`src/rtl/ex_muldiv_pkg.sv`:
```
// Shared pipeline definitions for the EX-stage multiply/divide unit:
// op encodings, control states, iteration count and operand helpers.
package ex_muldiv_pkg;

   typedef enum logic [2:0] {
      OP_NONE  = 3'b000,
      OP_MULT  = 3'b001,
      OP_MULTU = 3'b010,
      OP_DIV   = 3'b011,
      OP_DIVU  = 3'b100,
      OP_MTHI  = 3'b101,
      OP_MTLO  = 3'b110,
      OP_RSVD  = 3'b111
   } op_e;

   typedef enum logic [1:0] {
      S_IDLE = 2'b00,
      S_RUN  = 2'b01,
      S_FIX  = 2'b10
   } state_e;

   localparam int unsigned ITER = 32;
   localparam logic [5:0] LAST_STEP = 6'(ITER - 1);

   // magnitude of a signed operand; unsigned ops pass the raw value
   function automatic logic [31:0] mag32(input logic [31:0] v,
                                         input logic sgn);
      return (sgn && v[31]) ? (~v + 32'd1) : v;
   endfunction

endpackage

```
`src/rtl/ex_muldiv_if.sv`:
```
// ID/EX-to-muldiv bundle: op issue from the pipeline, HI/LO and status back.
interface ex_muldiv_if;
   import ex_muldiv_pkg::*;

   logic        start;
   op_e         op;
   logic [31:0] src_a;
   logic [31:0] src_b;
   logic        cancel;
   logic [31:0] hi;
   logic [31:0] lo;
   logic        busy;
   logic        stall;
   logic        done;

   modport master (
      output start, op, src_a, src_b, cancel,
      input  hi, lo, busy, stall, done
   );

   modport slave (
      input  start, op, src_a, src_b, cancel,
      output hi, lo, busy, stall, done
   );

endinterface

```
`src/rtl/ex_muldiv_datapath.sv`:
```
// One iteration of unsigned shift-add multiply or restoring divide
// on the {acc_hi, acc_lo} accumulator pair.
module muldiv_datapath (
   input  logic        is_div,
   input  logic [31:0] acc_hi,
   input  logic [31:0] acc_lo,
   input  logic [31:0] mcand,
   output logic [31:0] nxt_hi,
   output logic [31:0] nxt_lo
);

   logic [32:0] sum;
   logic [32:0] shl;

   always_comb begin
      sum = {1'b0, acc_hi} + (acc_lo[0] ? {1'b0, mcand} : 33'd0);
      shl = {acc_hi, acc_lo[31]};
      if (is_div) begin
         // partial remainder < 2*divisor, so the 32-bit difference is exact
         if (shl >= {1'b0, mcand}) begin
            nxt_hi = shl[31:0] - mcand;
            nxt_lo = {acc_lo[30:0], 1'b1};
         end else begin
            nxt_hi = shl[31:0];
            nxt_lo = {acc_lo[30:0], 1'b0};
         end
      end else begin
         nxt_hi = sum[32:1];
         nxt_lo = {sum[0], acc_lo[31:1]};
      end
   end

endmodule

```
`src/rtl/ex_muldiv.sv`:
```
// EX-stage iterative multiply/divide unit with HI/LO registers,
// 32-step unsigned core plus sign pre-negation and post-correction.
module ex_muldiv
   import ex_muldiv_pkg::*;
(
   input logic         clk,
   input logic         reset,
   ex_muldiv_if.slave  bus
);

   state_e      state, state_nxt;
   logic [5:0]  cnt;
   logic [31:0] acc_hi, acc_lo, mcand;
   logic [31:0] nxt_hi, nxt_lo;
   logic [31:0] hi_q, lo_q;
   logic        is_div, neg_p, neg_r, done_q;
   logic        mul_op, div_op, sgn_op, mthi_op, mtlo_op;
   logic        take, launch, fix_wr;
   logic [31:0] mag_a, mag_b;
   logic [63:0] prod, prod_c;
   logic [31:0] q_c, r_c;

   always_comb begin
      mul_op  = 1'b0;
      div_op  = 1'b0;
      sgn_op  = 1'b0;
      mthi_op = 1'b0;
      mtlo_op = 1'b0;
      unique case (1'b1)
         bus.op == OP_MULT:  begin mul_op = 1'b1; sgn_op = 1'b1; end
         bus.op == OP_MULTU: mul_op = 1'b1;
         bus.op == OP_DIV:   begin div_op = 1'b1; sgn_op = 1'b1; end
         bus.op == OP_DIVU:  div_op = 1'b1;
         bus.op == OP_MTHI:  mthi_op = 1'b1;
         bus.op == OP_MTLO:  mtlo_op = 1'b1;
         default: ;
      endcase
   end

   assign take   = (state == S_IDLE) && bus.start && !bus.cancel;
   assign launch = take && (mul_op || div_op);
   assign fix_wr = (state == S_FIX) && !bus.cancel;
   assign mag_a  = mag32(bus.src_a, sgn_op);
   assign mag_b  = mag32(bus.src_b, sgn_op);

   always_ff @(posedge clk or negedge reset) begin
      if (!reset) state <= S_IDLE;
      else        state <= state_nxt;
   end

   always_comb begin
      state_nxt = state;
      unique case (state)
         S_IDLE: if (launch) state_nxt = S_RUN;
         S_RUN: begin
            if (bus.cancel)             state_nxt = S_IDLE;
            else if (cnt == LAST_STEP)  state_nxt = S_FIX;
         end
         S_FIX:   state_nxt = S_IDLE;
         default: state_nxt = S_IDLE;
      endcase
   end

   always_comb begin
      bus.busy  = (state == S_RUN) || (state == S_FIX);
      bus.stall = bus.busy ||
                  (bus.start && (mul_op || div_op) && !bus.cancel);
   end

   muldiv_datapath u_dp (
      .is_div (is_div),
      .acc_hi (acc_hi),
      .acc_lo (acc_lo),
      .mcand  (mcand),
      .nxt_hi (nxt_hi),
      .nxt_lo (nxt_lo)
   );

   // divisor goes to mcand for div, multiplicand for mult
   always_ff @(posedge clk or negedge reset) begin
      if (!reset) begin
         cnt    <= '0;
         acc_hi <= '0;
         acc_lo <= '0;
         mcand  <= '0;
         is_div <= 1'b0;
         neg_p  <= 1'b0;
         neg_r  <= 1'b0;
      end else if (launch) begin
         cnt    <= '0;
         acc_hi <= '0;
         acc_lo <= div_op ? mag_a : mag_b;
         mcand  <= div_op ? mag_b : mag_a;
         is_div <= div_op;
         neg_p  <= sgn_op && (bus.src_a[31] ^ bus.src_b[31]);
         neg_r  <= sgn_op && bus.src_a[31];
      end else if (state == S_RUN && !bus.cancel) begin
         cnt    <= cnt + 6'd1;
         acc_hi <= nxt_hi;
         acc_lo <= nxt_lo;
      end
   end

   always_comb begin
      prod   = {acc_hi, acc_lo};
      prod_c = neg_p ? (64'd0 - prod) : prod;
      q_c    = (neg_p && mcand != 32'd0) ? (32'd0 - acc_lo) : acc_lo;
      r_c    = neg_r ? (32'd0 - acc_hi) : acc_hi;
   end

   always_ff @(posedge clk or negedge reset) begin
      if (!reset) begin
         hi_q   <= '0;
         lo_q   <= '0;
         done_q <= 1'b0;
      end else begin
         done_q <= fix_wr;
         if (fix_wr) begin
            hi_q <= is_div ? r_c : prod_c[63:32];
            lo_q <= is_div ? q_c : prod_c[31:0];
         end else if (take && mthi_op) begin
            hi_q <= bus.src_a;
         end else if (take && mtlo_op) begin
            lo_q <= bus.src_a;
         end
      end
   end

   assign bus.hi   = hi_q;
   assign bus.lo   = lo_q;
   assign bus.done = done_q;

endmodule

```
`src/flat_wrapper.sv`:
```
// flat-port wrapper written by rule: the top's interface ports become plain ports
module ex_muldiv_flat import ex_muldiv_pkg::*;
  (clk, reset, bus_start, bus_op, bus_src_a, bus_src_b, bus_cancel, bus_hi, bus_lo, bus_busy, bus_stall, bus_done);
  ex_muldiv_if bus_i ();
  input logic clk;
  input logic reset;
  input wire logic [$bits(bus_i.start)-1:0] bus_start;
  input wire logic [$bits(bus_i.op)-1:0] bus_op;
  input wire logic [$bits(bus_i.src_a)-1:0] bus_src_a;
  input wire logic [$bits(bus_i.src_b)-1:0] bus_src_b;
  input wire logic [$bits(bus_i.cancel)-1:0] bus_cancel;
  output wire logic [$bits(bus_i.hi)-1:0] bus_hi;
  output wire logic [$bits(bus_i.lo)-1:0] bus_lo;
  output wire logic [$bits(bus_i.busy)-1:0] bus_busy;
  output wire logic [$bits(bus_i.stall)-1:0] bus_stall;
  output wire logic [$bits(bus_i.done)-1:0] bus_done;
  assign bus_i.start = bus_start;
  assign bus_i.op = bus_op;
  assign bus_i.src_a = bus_src_a;
  assign bus_i.src_b = bus_src_b;
  assign bus_i.cancel = bus_cancel;
  assign bus_hi = bus_i.hi;
  assign bus_lo = bus_i.lo;
  assign bus_busy = bus_i.busy;
  assign bus_stall = bus_i.stall;
  assign bus_done = bus_i.done;
  ex_muldiv u_core (.clk(clk), .reset(reset), .bus(bus_i));
endmodule
```
`config.mk`:
```
export PLATFORM = asap7
export DESIGN_NAME = ex_muldiv_flat
export DESIGN_NICKNAME = d
export VERILOG_FILES = /design/src/rtl/ex_muldiv_pkg.sv /design/src/rtl/ex_muldiv_if.sv /design/src/rtl/ex_muldiv_datapath.sv /design/src/rtl/ex_muldiv.sv /design/src/flat_wrapper.sv
export SDC_FILE = /design/constraint.sdc
export NUM_CORES = 1
export LEC_CHECK = 0
export BUFFER_PORTS_ARGS = -buffer_cell BUFx4_ASAP7_75t_R
export CAP_MARGIN = 20
export CORE_MARGIN = 1
export CORE_UTILIZATION = 40
export CORNER = BC
export CTS_BUF_LIST = BUFx4_ASAP7_75t_R BUFx8_ASAP7_75t_R BUFx16f_ASAP7_75t_R
export DETAILED_ROUTE_END_ITERATION = 6
export GPL_ROUTABILITY_DRIVEN = 0
export SETUP_SLACK_MARGIN = 2.0
export SLEW_MARGIN = 20
export SYNTH_ARGS = -nofsm -noshare
export SYNTH_HDL_FRONTEND = slang
export SYNTH_HIERARCHICAL = 1
export SYNTH_MINIMUM_KEEP_SIZE = 0
export SYNTH_SLANG_ARGS = --single-unit
```
`constraint.sdc`:
```
# times in ps, capacitances in fF
create_clock -name clk -period 560 [get_ports clk]
set_clock_uncertainty 15 [all_clocks]
set_input_delay 56 -clock clk [delete_from_list [all_inputs] [get_ports clk]]
set_output_delay 56 -clock clk [all_outputs]
set_load 3 [all_outputs]
```
Word-level counts from Yosys, hierarchy flattened
Index checks and enable logic that the tools add are counted.
- input port bits: 71
- bits in registers: 172
- output and inout port bits: 67
- bits in latches: 0
- memories: 0
- word-level logic and storage cells: 96
- bits in read-only memories: 0
- RAM bits: 0
- multiply operators: 0
- muxes and demuxes: 34
- eq/ne operators: 12
- reductions and logical operators: 27
- magnitude comparators: 1
- divide/modulo/power cells: 0
- shift operators: 0
- bitwise operators: 3
- add/subtract/negate cells: 8
- operator list (operator ; count):
    32-bit two-way mux ; 21
    32-bit by 1-bit adder with 32-bit output (second input constant) ; 2
    64-bit two-way mux ; 1
    32-bit inverter ; 2
    1-bit by 32-bit subtractor with 32-bit output (first input constant) ; 2
    1-bit by 64-bit subtractor with 64-bit output (first input constant) ; 1
    32-bit by 33-bit adder with 33-bit output ; 1
    33-bit by 32-bit greater-or-equal comparator with 1-bit output ; 1
    32-bit nonzero test ; 1
    32-bit subtractor ; 1
    1-bit logical AND ; 13
    6-bit two-way mux ; 2
    3-bit equality test (second input constant) ; 3
    6-bit by 1-bit adder with 6-bit output (second input constant) ; 1
    3-bit by 2-bit equality test with 1-bit output (second input constant) ; 2
    6-bit by 5-bit equality test with 1-bit output (second input constant) ; 1
    1-bit two-way mux ; 6
    2-bit two-way mux ; 3
    2-bit nonzero test ; 3
    2-bit OR reduction ; 3
    2-bit by 1-bit inequality test with 1-bit output (second input constant) ; 2
    2-bit case mux with 2 select lines ; 1
    2-bit AND reduction ; 2
    3-bit by 1-bit equality test with 1-bit output (second input constant) ; 1
    7 further kinds ; 9

Longest topological paths before layout
Gate-level depths: netlist of the first run.
- word-level depth: 7
- mapped depth: 20
- depth with buffers taken out: 15

Cells and area by module
Netlist of the first run, hierarchy kept.
- by module, submodules not included (module ; instances ; cells each ; sequential area each (sq um) ; area an instance (sq um)):
    ex_muldiv ; 1 ; 1406 ; 65.202 ; 185.049
    muldiv_datapath ; 1 ; 986 ; 0.000 ; 104.160

Worst setup path after synthesis of the first run
Ideal clock, no wire load.
- kind: flip-flop to flip-flop
- start point: register u_core.acc_lo[0]
- end point: register u_core.acc_hi[25]
- data required time: 539.1 ps
- buffers on the path: 6
- stages on the path, launching flop included: 21
- setup time: 5.9 ps
- slack: 31.1 ps
- arrival time: 507.9 ps
- period minus slack after synthesis: 528.9 ps
- path through: DFFASRHQNx1 -> INVx1 -> BUFx2 -> BUFx2 -> BUFx2 -> BUFx2 -> BUFx2 -> BUFx2 -> NAND2x1 -> FAx1 -> MAJx2 -> AO222x2 -> AO32x1 -> AND3x1 -> OA211x2 -> OR3x1 -> AO222x2 -> AO21x1 -> AND3x1 -> OR5x1 -> OA211x2
- longest elaborated chain between the ends: 5
- ends and longest elaborated chain (element ; line ; RTL):
    start, declared ; ex_muldiv.sv:13 ; logic [31:0] acc_hi, acc_lo, mcand;
    start signal, assigned ; ex_muldiv.sv:92 ; acc_lo <= div_op ? mag_a : mag_b;
    start signal, assigned ; ex_muldiv.sv:100 ; acc_lo <= nxt_lo;
    32-bit two-way mux ; ex_muldiv_datapath.sv:16 ; sum = {1'b0, acc_hi} + (acc_lo[0] ? {1'b0, mcand} : 33'd0);
    32-bit by 33-bit adder with 33-bit output ; ex_muldiv_datapath.sv:16 ;
    32-bit two-way mux ; ex_muldiv_datapath.sv:18 ; if (is_div) begin
    via u_core.nxt_hi[25] ; ex_muldiv.sv:14 ; logic [31:0] nxt_hi, nxt_lo;
    32-bit two-way mux ; ex_muldiv.sv:97 ; end else if (state == S_RUN && !bus.cancel) begin
    32-bit two-way mux ; ex_muldiv.sv:89 ; end else if (launch) begin
    end signal, assigned ; ex_muldiv.sv:99 ; acc_hi <= nxt_hi;
    end, declared ; ex_muldiv.sv:13 ;
The timed path passes the listed nets, and every way through them passes these cells. The select of a mux whose other input is x is not followed.
A chain may end at the register's enable or synchronous reset.

Final worst setup path of the first run
Ends and elaborated chain as after synthesis.

==> results of run 1 <==
[per-layer routing]
metal  up-vias  global-route usage [%]
M2       13605                    29.0
M4         138                    3.71
M7           -                       0
M1        8446                       -
M3        1805                    24.7
M5           2                    1.84
M6           0                  0.0445
[power groups by stage]
stage | Combinational, mW | Sequential [mW] | Clock [mW]
2_1_floorplan | 2.80 | 0.770 | 0
3_3_place_gp | 3.11 | 0.838 | 0
3_5_place_dp | 3.12 | 0.842 | 0
4_1_cts | 3.13 | 0.833 | 0.533
5_1_grt | 3.26 | 0.848 | 0.551
6_report | 3.17 | 0.840 | 0.532
[metrics by stage]
stage | total power [mW] | util, %
after CTS | 4.50 | 43.7
after floorplan | 3.57 | -
final | 4.54 | 43.7
after global placement | 3.95 | 42.6
after global routing | 4.66 | 43.7
after detailed placement | 3.97 | 42.7
[cell usage in the layout (no fill, tap or decap), types with 59 or more instances in the layout]
cell / instances
INVx1: 256
DFFASRHQNx1: 172
AO21x1: 216
AND4x1: 67
OR3x1: 66
TIEHIx1: 172
XNOR2x2: 211
AND3x1: 119
BUFx4: 139
OA211x2: 126
OA21x2: 101
NAND2x1: 167
AOI21x1: 59
AND2x2: 238
[timing repair]
item / in CTS / in global routing
hold endpoints to repair: 36 / 0
endpoints found under the setup margin: 0 / 0
hold buffers: 3 / 0
[state kept, by name, indices dropped and copies added, names as in the netlist]
signal	flops
u_core/cnt	6
u_core/bus.lo	32
u_core/state	2
u_core/is_div	1
u_core/bus.hi	32
u_core/neg_r	1
u_core/mcand	32
u_core/acc_lo	32
u_core/neg_p	1
u_core/bus.done	1
u_core/acc_hi	32
[final timing paths]
check	end	startpoint	cells past startpoint
setup / recovery	u_core/acc_hi[25]	u_core/acc_lo[0]	13
min in group asynchronous	u_core/mcand[12]	reset	3
max in group asynchronous	u_core/bus.hi[24]	reset	4
hold reg to reg	u_core/bus.lo[0]	u_core/acc_lo[0]	1
hold / removal	u_core/mcand[27]	bus_src_b[27]	3
setup reg to reg	u_core/acc_hi[25]	u_core/acc_lo[0]	13
[cell type report]
| cell class | count | area share (%) |
|---|---|---|
| Multi-Input combinational cell | 1781 | 63.5 |
| Sequential cell | 172 | 20.8 |
| Timing Repair Buffer | 155 | 5.07 |
| Inverter | 261 | 3.67 |
| Tie cell | 172 | 2.40 |
| Tap cell | 248 | 2.31 |
| Clock buffer | 21 | 1.87 |
| Clock inverter | 11 | 0.386 |
[cell families after synthesis]
family	after synthesis	share of synthesized area, %
buffers and inverters	438	8.69
and+or+nand+nor	807	25.4
DFF	172	22.5
AOI/OAI and AO/OA	654	25.9
other	1	0.0151
adders and majority gates	46	2.14
xor gates and xnor gates	274	15.3
[critical path, stage by stage (launching register included)]
cell and delay [ps]:
DFFASRHQNx1 57, INVx2 25, BUFx6f 24, INVx1 42, AO21x1 24, AND3x1 17, OA22x2 22, OA211x2 26
OR3x1 24, AO222x2 35, AO21x1 22, AND3x1 15, OR5x1 30, OA211x2 22
==> key figures, run 1 <==
Layout
  – Fillers: 3775
  – Nets: 2633
  – Non-filler cells, final: 2821
  – Fraction of final layout cells with drive strength greater than 1: about two fifths
  – Area of the multi-input gates: 199 sq um
  – Ant diodes: 0
  – Area grow syn2layout: 8.36%
  – Design area: roughly 310 sq um
  – Reg area: 65.2 sq um

CTS
  – Clock Latency Late Sink: roughly 67 ps
  – TritonCTS Buffers: 17
  – CTS tree: done
  – Clock Pin Slew Worst Setup and Hold Paths: 12 ps
  – Post-CTS Repair Setup Buffers: 0
  – CTS-repair resized insts: 0
  – Clk sinks: 172
  – H-tree Lvls: 4
  – Clk root buf: BUFx8
  – CTS max path bufs: 2

Yosys
  – Commonest register cell after synthesis: DFFASRHQNx1
  – Yosys warning count: 34
  – Seq cells post-synth: 172
  – Top cells by count, synth: INVx1, AND2x2, AO21x1, XNOR2x2, DFFASRHQNx1
  – Post-synthesis sequential area ratio: between 20% and 30%
  – Cell taking the most area after synthesis: DFFASRHQNx1
  – Avg Inst Size Synth: around 0.12 sq um
  – FFs w/ async S/R, synth: between 90% and 100%
  – Post-Syn Instances: 2392
  – Most common cell in the netlist: INVx1
  – Cell variety after synth: 49
  – Mapped cell area: 289 sq um
  – Synth top area cells: DFFASRHQNx1, XNOR2x2, AND2x2
  – Top cell type's share of synthesized area: 22.5%

Routing
  – Routed wl M4: 1030 um
  – Total Wirelength: 8660 um
  – DR vias: 23996
  – Antenna viol nets, final: 0
  – M3 Wirelength: 4220 um
  – Drc violations: 0
  – DR top layer: M6
  – 1st-iter DRT viols: about 650
  – M2 Wirelength: 3270 um
  – First drt pass iteration count: 4
  – Wirelength per Cell: between 3 and 4 um
  – Vias/cell: 8.51

Timing
  – Final-report hold violation count: 0
  – Max Slew Vio Count: 0
  – Fmax: 2.15 GHz
  – Fin crit share: 83.2%
  – Worst slew pin tran: 253 ps
  – Post-layout min period: about 470 ps
  – Setup Viol. Count Final: 0
  – Worst slew margin: 21.0%
  – Post-route setup TNS: 0 ps
  – Final worst slack: 94.0 ps
  – RSZ-0062 raised after global routing: no
  – Worst hold slack: slightly above 8 ps

Placement
  – DP HPWL: about 6700 um
  – Placed inst area: approximately 310 sq um
  – DP Worst Slack: about 120 ps
  – I/O Buffers: roughly 140
  – DP Cell Count: 2786

Status
  – Status: complete, no violations

Power and ir drop
  – Leakage Power: 194 nW
  – Sequential power share: 18.5%
  – Cell internal pwr: 2.61 mW
  – Switching power of the nets: 1.93 mW
  – Clock power share: about an eighth
  – Sw frac: 42.4%
  – PwrDens: 14500 mW/mm^2
  – VDD IR max: 4970 uV
  – Combinational power share: 69.8%

Job
  – Max_cap viols: 0

Global route
  – GRT Util Overall: 12.2%
  – Pin count of the biggest net entering global routing: 89
  – Gr ovfl total: 0
  – Vias in the first global route: 20517
  – First-pass GRT wire length: 12500 um

Floorplanning
  – Die area: 835 sq um
  – Initial core utilization: roughly two fifths
  – Core footprint: 717 sq um
  – Die width: between 20 and 30 um
  – Rows: 99
  – DIE HEIGHT: 28.9 um
  – IO Count: 138

Worst hold path
  – Min-delay worst type: in -> reg

Critical path
  – CP Max Fanout: 88
  – Crit path DAT: 503 ps
  – CP required: 597 ps
  – Critical path type: reg -> reg
  – Nature of the critical path startpoint: flip-flop
  – Critical Path Sink Type: flip-flop
  – Flop-to-flop setup slack: 94 ps
Note: power is estimated with default switching activity, not from simulation.
==> run 2, diff against run 1 <==
Clock period 560 ps to 480 ps, I/O delays scaled along.
==> run 2 against run 1 <==
  * Register-to-register slack lost 76 ps
  * Total power increased by 17%
  * Cell area up 1.2%
  * Via count increased by 0.38%
  * Cell count is 1.2% higher
  * Global-route usage is essentially flat
  * Critical endpoint is now u_core/acc_hi[27]
  * Largest power group unchanged
==> key figures, run 2 (synthesis gave the netlist of run 1 again) <==
Timing
  – Worst slew margin: 37.5% (was 21.0%)
  – Fmax: 2.17 GHz (was 2.15 GHz)
  – Final worst slack: 18.3 ps (was 94.0 ps)
  – Post-layout min period: 462 ps (was 466 ps)
  – RSZ-0062 raised after global routing: no (unchanged)
  – Worst slew pin tran: 200 ps (was 253 ps)
  – Setup Viol. Count Final: 0 (unchanged)
  – Final-report hold violation count: 0 (unchanged)
  – Post-route setup TNS: 0 ps (unchanged)
  – Fin crit share: 96.2% (was 83.2%)
  – Max Slew Vio Count: 0 (unchanged)

CTS
  – CTS tree: done (unchanged)
  – Clock Pin Slew Worst Setup and Hold Paths: 11 ps (was 12 ps)
  – H-tree Lvls: 4 (unchanged)
  – Clk sinks: 172 (unchanged)
  – CTS-repair resized insts: 0 (unchanged)
  – Clk root buf: BUFx8 (unchanged)
  – CTS max path bufs: 2 (unchanged)
  – TritonCTS Buffers: 17 (unchanged)
  – Clock Latency Late Sink: 67 ps (about the same)

Floorplanning
  – IO Count: 138 (unchanged)
  – Die width: 28.9 um (unchanged)
  – Core footprint: 717 sq um (unchanged)
  – Die area: 835 sq um (unchanged)
  – Initial core utilization: 40.3% (unchanged)
  – DIE HEIGHT: 28.9 um (unchanged)
  – Rows: 99 (unchanged)

Routing
  – Drc violations: 0 (unchanged)
  – First drt pass iteration count: 4 (unchanged)
  – 1st-iter DRT viols: 692 (was 652)
  – Wirelength per Cell: 3.03 um (was 3.07 um)
  – M2 Wirelength: 3270 um (about the same)
  – Routed wl M4: 966 um (was 1030 um)
  – DR vias: 24087 (was 23996)
  – Antenna viol nets, final: 0 (unchanged)
  – Total Wirelength: 8640 um (was 8660 um)
  – M3 Wirelength: 4240 um (was 4220 um)
  – Vias/cell: 8.44 (was 8.51)

Layout
  – Design area: 317 sq um (was 313 sq um)
  – Final core utilization: 44.2% (was 43.7%)
  – Commonest non-fill, non-tap cell in the layout: INVx1 (unchanged)
  – Ant diodes: 0 (unchanged)
  – Area grow syn2layout: 9.63% (was 8.36%)
  – Fraction of final layout cells with drive strength greater than 1: 41.5% (was 40.7%)
  – Nets: 2667 (was 2633)
  – Highest-count cells in the layout ignoring fill and taps: INVx1, AND2x2, AO21x1 (unchanged)

Global route
  – Vias in the first global route: 20518 (was 20517)
  – GRT Util Overall: 12.2% (about the same)
  – Pin count of the biggest net entering global routing: 86 (was 89)
  – First-pass GRT wire length: 12500 um (about the same)
  – Gr ovfl total: 0 (unchanged)

Placement
  – DP Worst Slack: 49.4 ps (was 119 ps)
  – DP HPWL: 6650 um (was 6690 um)
  – I/O Buffers: 137 (unchanged)
  – Placed inst area: 309 sq um (was 306 sq um)

Critical path
  – CP required: 517 ps (was 597 ps)
  – Critical path origin: u_core/acc_lo[0] (unchanged)
  – Reg-to-Reg Start: u_core/acc_lo[0] (unchanged)
  – Crit path DAT: 498 ps (was 503 ps)
  – Nature of the critical path startpoint: flip-flop (unchanged)
  – Critical path type: reg -> reg (unchanged)
  – Critical Path Sink Type: flip-flop (unchanged)
  – CP Max Fanout: 68 (was 88)

Job
  – Max_cap viols: 0 (unchanged)

Power and ir drop
  – PwrDens: 16800 mW/mm^2 (was 14500 mW/mm^2)
  – VDD IR max: 6960 uV (was 4970 uV)
  – Design Power: 5.31 mW (was 4.54 mW)
  – Leakage Power: 197 nW (was 194 nW)

Worst hold path
  – Min-delay src: bus_src_a[23] (was bus_src_b[27])
  – Min-delay worst type: in -> reg (unchanged)

Status
  – Status: complete, no violations (unchanged)
==> run 2: final timing paths <==
kind	endpoint	slack [ps]	depth (start not counted)
min in group asynchronous	u_core/cnt[1]	12	4
worst min-delay path	u_core/acc_lo[23]	7	3
max in group asynchronous	u_core/bus.lo[9]	306	6
worst max-delay path	u_core/acc_hi[27]	18	14
worst max register to register	u_core/acc_hi[27]	18	14
worst min register to register	u_core/acc_lo[2]	32	1
==> run 2: per-layer routing <==
metal	track usage [%]	up-vias	share of wire, %
M1	-	8513	-
M2	29.2	13578	38
M3	24.8	1845	49
M4	2.91	149	11
M5	2.22	2	1.9
M6	0.0445	0	0.035
M7	0	-	0
==> run 2: report_power, final <==
group / total, mW / switching, mW / internal [mW]
Sequential: 0.950 / 0.215 / 0.735
Combinational: 3.75 / 1.77 / 1.98
Clock: 0.614 / 0.268 / 0.345
==> run 2: cell type report <==
class                      count  area [sq um]
tie                          172          7.52
inverter                     261          11.5
clock buffer                  18          5.41
timing repair buffer         189          19.0
multi-input combinational   1781           199
tap                          248          7.23
fill                        3795           400
clock inverter                14          2.16
sequential                   172          65.2
==> run 2: repair_timing <==
action	in CTS	in global routing
hold buffers	4	3
setup buffers	0	0
endpoints found under the setup margin	0	0
endpoints found under the hold margin	11	28
==> run 2: stage by stage <==
| step | cells | hold slack, ps |
|---|---|---|
| 3_3_place_gp | 2815 | 29.7 |
| 3_5_place_dp | 2815 | 31.8 |
| 5_1_grt | 2855 | 3.13 |
| 6_report | 2855 | 6.73 |
| 4_1_cts | 2851 | 0.148 |
| 2_1_floorplan | 2563 | 16.1 |
==> run 2: worst max-delay path: stages (launching register included) <==
cell and delay, ps:
DFFASRHQNx1 59, INVx2 16, BUFx6f 23, BUFx3 50, AND2x2 25, AND3x1 12
OR3x1 31, AO21x1 21, AO32x1 21, AO21x1 17, OR2x2 19, AO221x1 26
XOR2x2 27, AOI211x1 12, OA211x2 27
==> run 3, diff against run 2 <==
Clock period 480 ps to 450 ps, I/O delays scaled along.
==> run 3 against run 2 <==
  * Clock power is 6.7% higher
  * Sequential share of layout area shrank 0.23 points
  * Cell count rose by 1.5%
  * Non-clock buffer count grew 44
  * Critical path depth rose by 1
  * Global-route usage increased by 0.14 points
  * Cell area up 1.1%
  * Wire length is 1.4% higher
  * Utilization rose by 0.50 points
  * Setup slack gained 2.8 ps
  * Total power increased by 8.1%
  * Via count is 1.4% higher
==> key figures, run 3 (synthesis gave the netlist of run 1 again) <==
Placement
  – I/O Buffers: 137 (unchanged)
  – Placed inst area: 312 sq um (was 309 sq um)
  – DP Worst Slack: 29.1 ps (was 49.4 ps)
  – DP HPWL: 6790 um (was 6650 um)
  – DP Cell Count: 2855 (was 2815)

Timing
  – Worst slew pin tran: 187 ps (was 200 ps)
  – Final worst slack: 21.1 ps (was 18.3 ps)
  – Worst slew margin: 41.4% (was 37.5%)
  – RSZ-0062 raised after global routing: no (unchanged)
  – Post-layout min period: 429 ps (was 462 ps)
  – Post-route setup TNS: 0 ps (unchanged)
  – Max Slew Vio Count: 0 (unchanged)
  – Fin crit share: 95.3% (was 96.2%)
  – Fmax: 2.33 GHz (was 2.17 GHz)
  – Final-report hold violation count: 0 (unchanged)
  – Worst hold slack: 3.24 ps (was 6.73 ps)
  – Setup Viol. Count Final: 0 (unchanged)

Floorplanning
  – Die width: 28.9 um (unchanged)
  – Die area: 835 sq um (unchanged)
  – DIE HEIGHT: 28.9 um (unchanged)
  – IO Count: 138 (unchanged)
  – Core footprint: 717 sq um (unchanged)
  – Rows: 99 (unchanged)
  – Initial core utilization: 40.3% (unchanged)

Layout
  – Commonest non-fill, non-tap cell in the layout: INVx1 (unchanged)
  – Ant diodes: 0 (unchanged)
  – Highest-count cells in the layout ignoring fill and taps: INVx1, AND2x2, AO21x1 (unchanged)
  – Final core utilization: 44.7% (was 44.2%)
  – Area grow syn2layout: 10.9% (was 9.63%)
  – Nets: 2711 (was 2667)
  – Design area: 321 sq um (was 317 sq um)
  – Fraction of final layout cells with drive strength greater than 1: 42.5% (was 41.5%)
  – Area of the multi-input gates: 199 sq um (unchanged)
  – Reg area: 65.2 sq um (unchanged)
  – Fillers: 3801 (was 3795)
  – Non-filler cells, final: 2899 (was 2855)

Global route
  – Pin count of the biggest net entering global routing: 82 (was 86)
  – First-pass GRT wire length: 12600 um (was 12500 um)
  – Vias in the first global route: 20647 (was 20518)
  – Gr ovfl total: 0 (unchanged)
  – GRT Util Overall: 12.3% (was 12.2%)

CTS
  – TritonCTS Buffers: 17 (unchanged)
  – Clock Pin Slew Worst Setup and Hold Paths: 11 ps (about the same)
  – Post-CTS Repair Setup Buffers: 0 (unchanged)
  – Clk sinks: 172 (unchanged)
  – CTS max path bufs: 2 (unchanged)
  – H-tree Lvls: 4 (unchanged)
  – CTS-repair resized insts: 0 (unchanged)
  – CTS tree: done (unchanged)
  – Clk root buf: BUFx8 (unchanged)
  – Clock Latency Late Sink: 65 ps (was 67 ps)

Power and ir drop
  – Clock power share: 11.4% (was 11.6%)
  – Design Power: 5.74 mW (was 5.31 mW)
  – Cell internal pwr: 3.32 mW (was 3.06 mW)
  – Switching power of the nets: 2.43 mW (was 2.25 mW)
  – PwrDens: 17900 mW/mm^2 (was 16800 mW/mm^2)
  – Leakage Power: 200 nW (was 197 nW)
  – Sw frac: 42.2% (was 42.4%)
  – VDD IR max: 6080 uV (was 6960 uV)
  – Sequential power share: 17.0% (was 17.9%)
  – Combinational power share: 71.6% (was 70.6%)

Routing
  – DR vias: 24436 (was 24087)
  – First drt pass iteration count: 4 (unchanged)
  – 1st-iter DRT viols: 668 (was 692)
  – Wirelength per Cell: 3.02 um (was 3.03 um)
  – Total Wirelength: 8770 um (was 8640 um)
  – Vias/cell: 8.43 (was 8.44)
  – Drc violations: 0 (unchanged)
  – Antenna viol nets, final: 0 (unchanged)

Critical path
  – CP required: 490 ps (was 517 ps)
  – CP Max Fanout: 6 (was 68)
  – Crit path DAT: 469 ps (was 498 ps)
  – Critical Path Sink Type: flip-flop (unchanged)
  – Critical path type: reg -> reg (unchanged)
  – Nature of the critical path startpoint: flip-flop (unchanged)

Status
  – Status: complete, no violations (unchanged)

Job
  – Max_cap viols: 0 (unchanged)

Worst hold path
  – Min-delay worst type: in -> reg (unchanged)
-- run 3: cell types whose count changed in the layout (fill, tap and decap cells not counted) --
cell | previous run | this run
INVx3 | 2 | 1
BUFx3 | 38 | 78
CKINVDCx5p33 | 2 | 1
INVx5 | 4 | 5
BUFx2 | 7 | 11
INVx4 | 1 | 2
-- run 3: final cells by class --
type | instances | area share, %
Clock buffer | 18 | 1.69
Clock inverter | 14 | 0.609
Inverter | 261 | 3.58
Multi-Input combinational cell | 1781 | 62.1
Sequential cell | 172 | 20.3
Tap cell | 248 | 2.26
Tie cell | 172 | 2.35
Timing Repair Buffer | 233 | 7.11
-- run 3: power groups by stage --
stage,clock network (mW),registers (mW),logic [mW]
3_5_place_dp,0,0.985,4.06
4_1_cts,0.659,0.974,4.07
3_3_place_gp,0,0.982,4.05
5_1_grt,0.678,0.988,4.24
6_report,0.655,0.978,4.11
2_1_floorplan,0,0.958,3.52
-- run 3: worst paths after layout --
check	slack [ps]	depth (start not counted)	to	start
min reg2reg	31	1	u_core/acc_lo[2]	u_core/acc_lo[2]
min	3	3	u_core/acc_lo[28]	bus_src_a[28]
max reg2reg	21	15	u_core/acc_hi[25]	u_core/mcand[0]
max	21	15	u_core/acc_hi[25]	u_core/mcand[0]
min in group asynchronous	10	4	u_core/neg_p	reset
max in group asynchronous	320	5	u_core/acc_hi[21]	reset
-- run 3: critical path: stages (launching register included) --
cell and delay [ps]:
DFFASRHQNx1 43, INVx1 18, AND2x2 24, NAND2x1 12
FAx1 32, MAJx2 31, AO222x2 30, AO32x1 30
AND3x1 17, OA211x2 21, OR3x1 23, AO222x2 35
AO21x1 22, AND3x1 15, OR5x1 26, OA211x2 22
-- run 3: per-layer routing --
metal	track usage [%]	wire [um]	part of all wire [%]	up-vias
M7	0	0	0	-
M6	0	1	0.011	0
M5	2.47	203	2.3	2
M4	3.25	992	11	159
M3	24.7	4240	48	1785
M2	29.5	3320	38	13890
M1	-	-	-	8600
-- run 3: what timing repair did --
| action | CTS | global route |
|---|---|---|
| setup endpoints to repair | 0 | 0 |
| endpoints found under the hold margin | 28 | 13 |
| hold buffers | 10 | 1 |
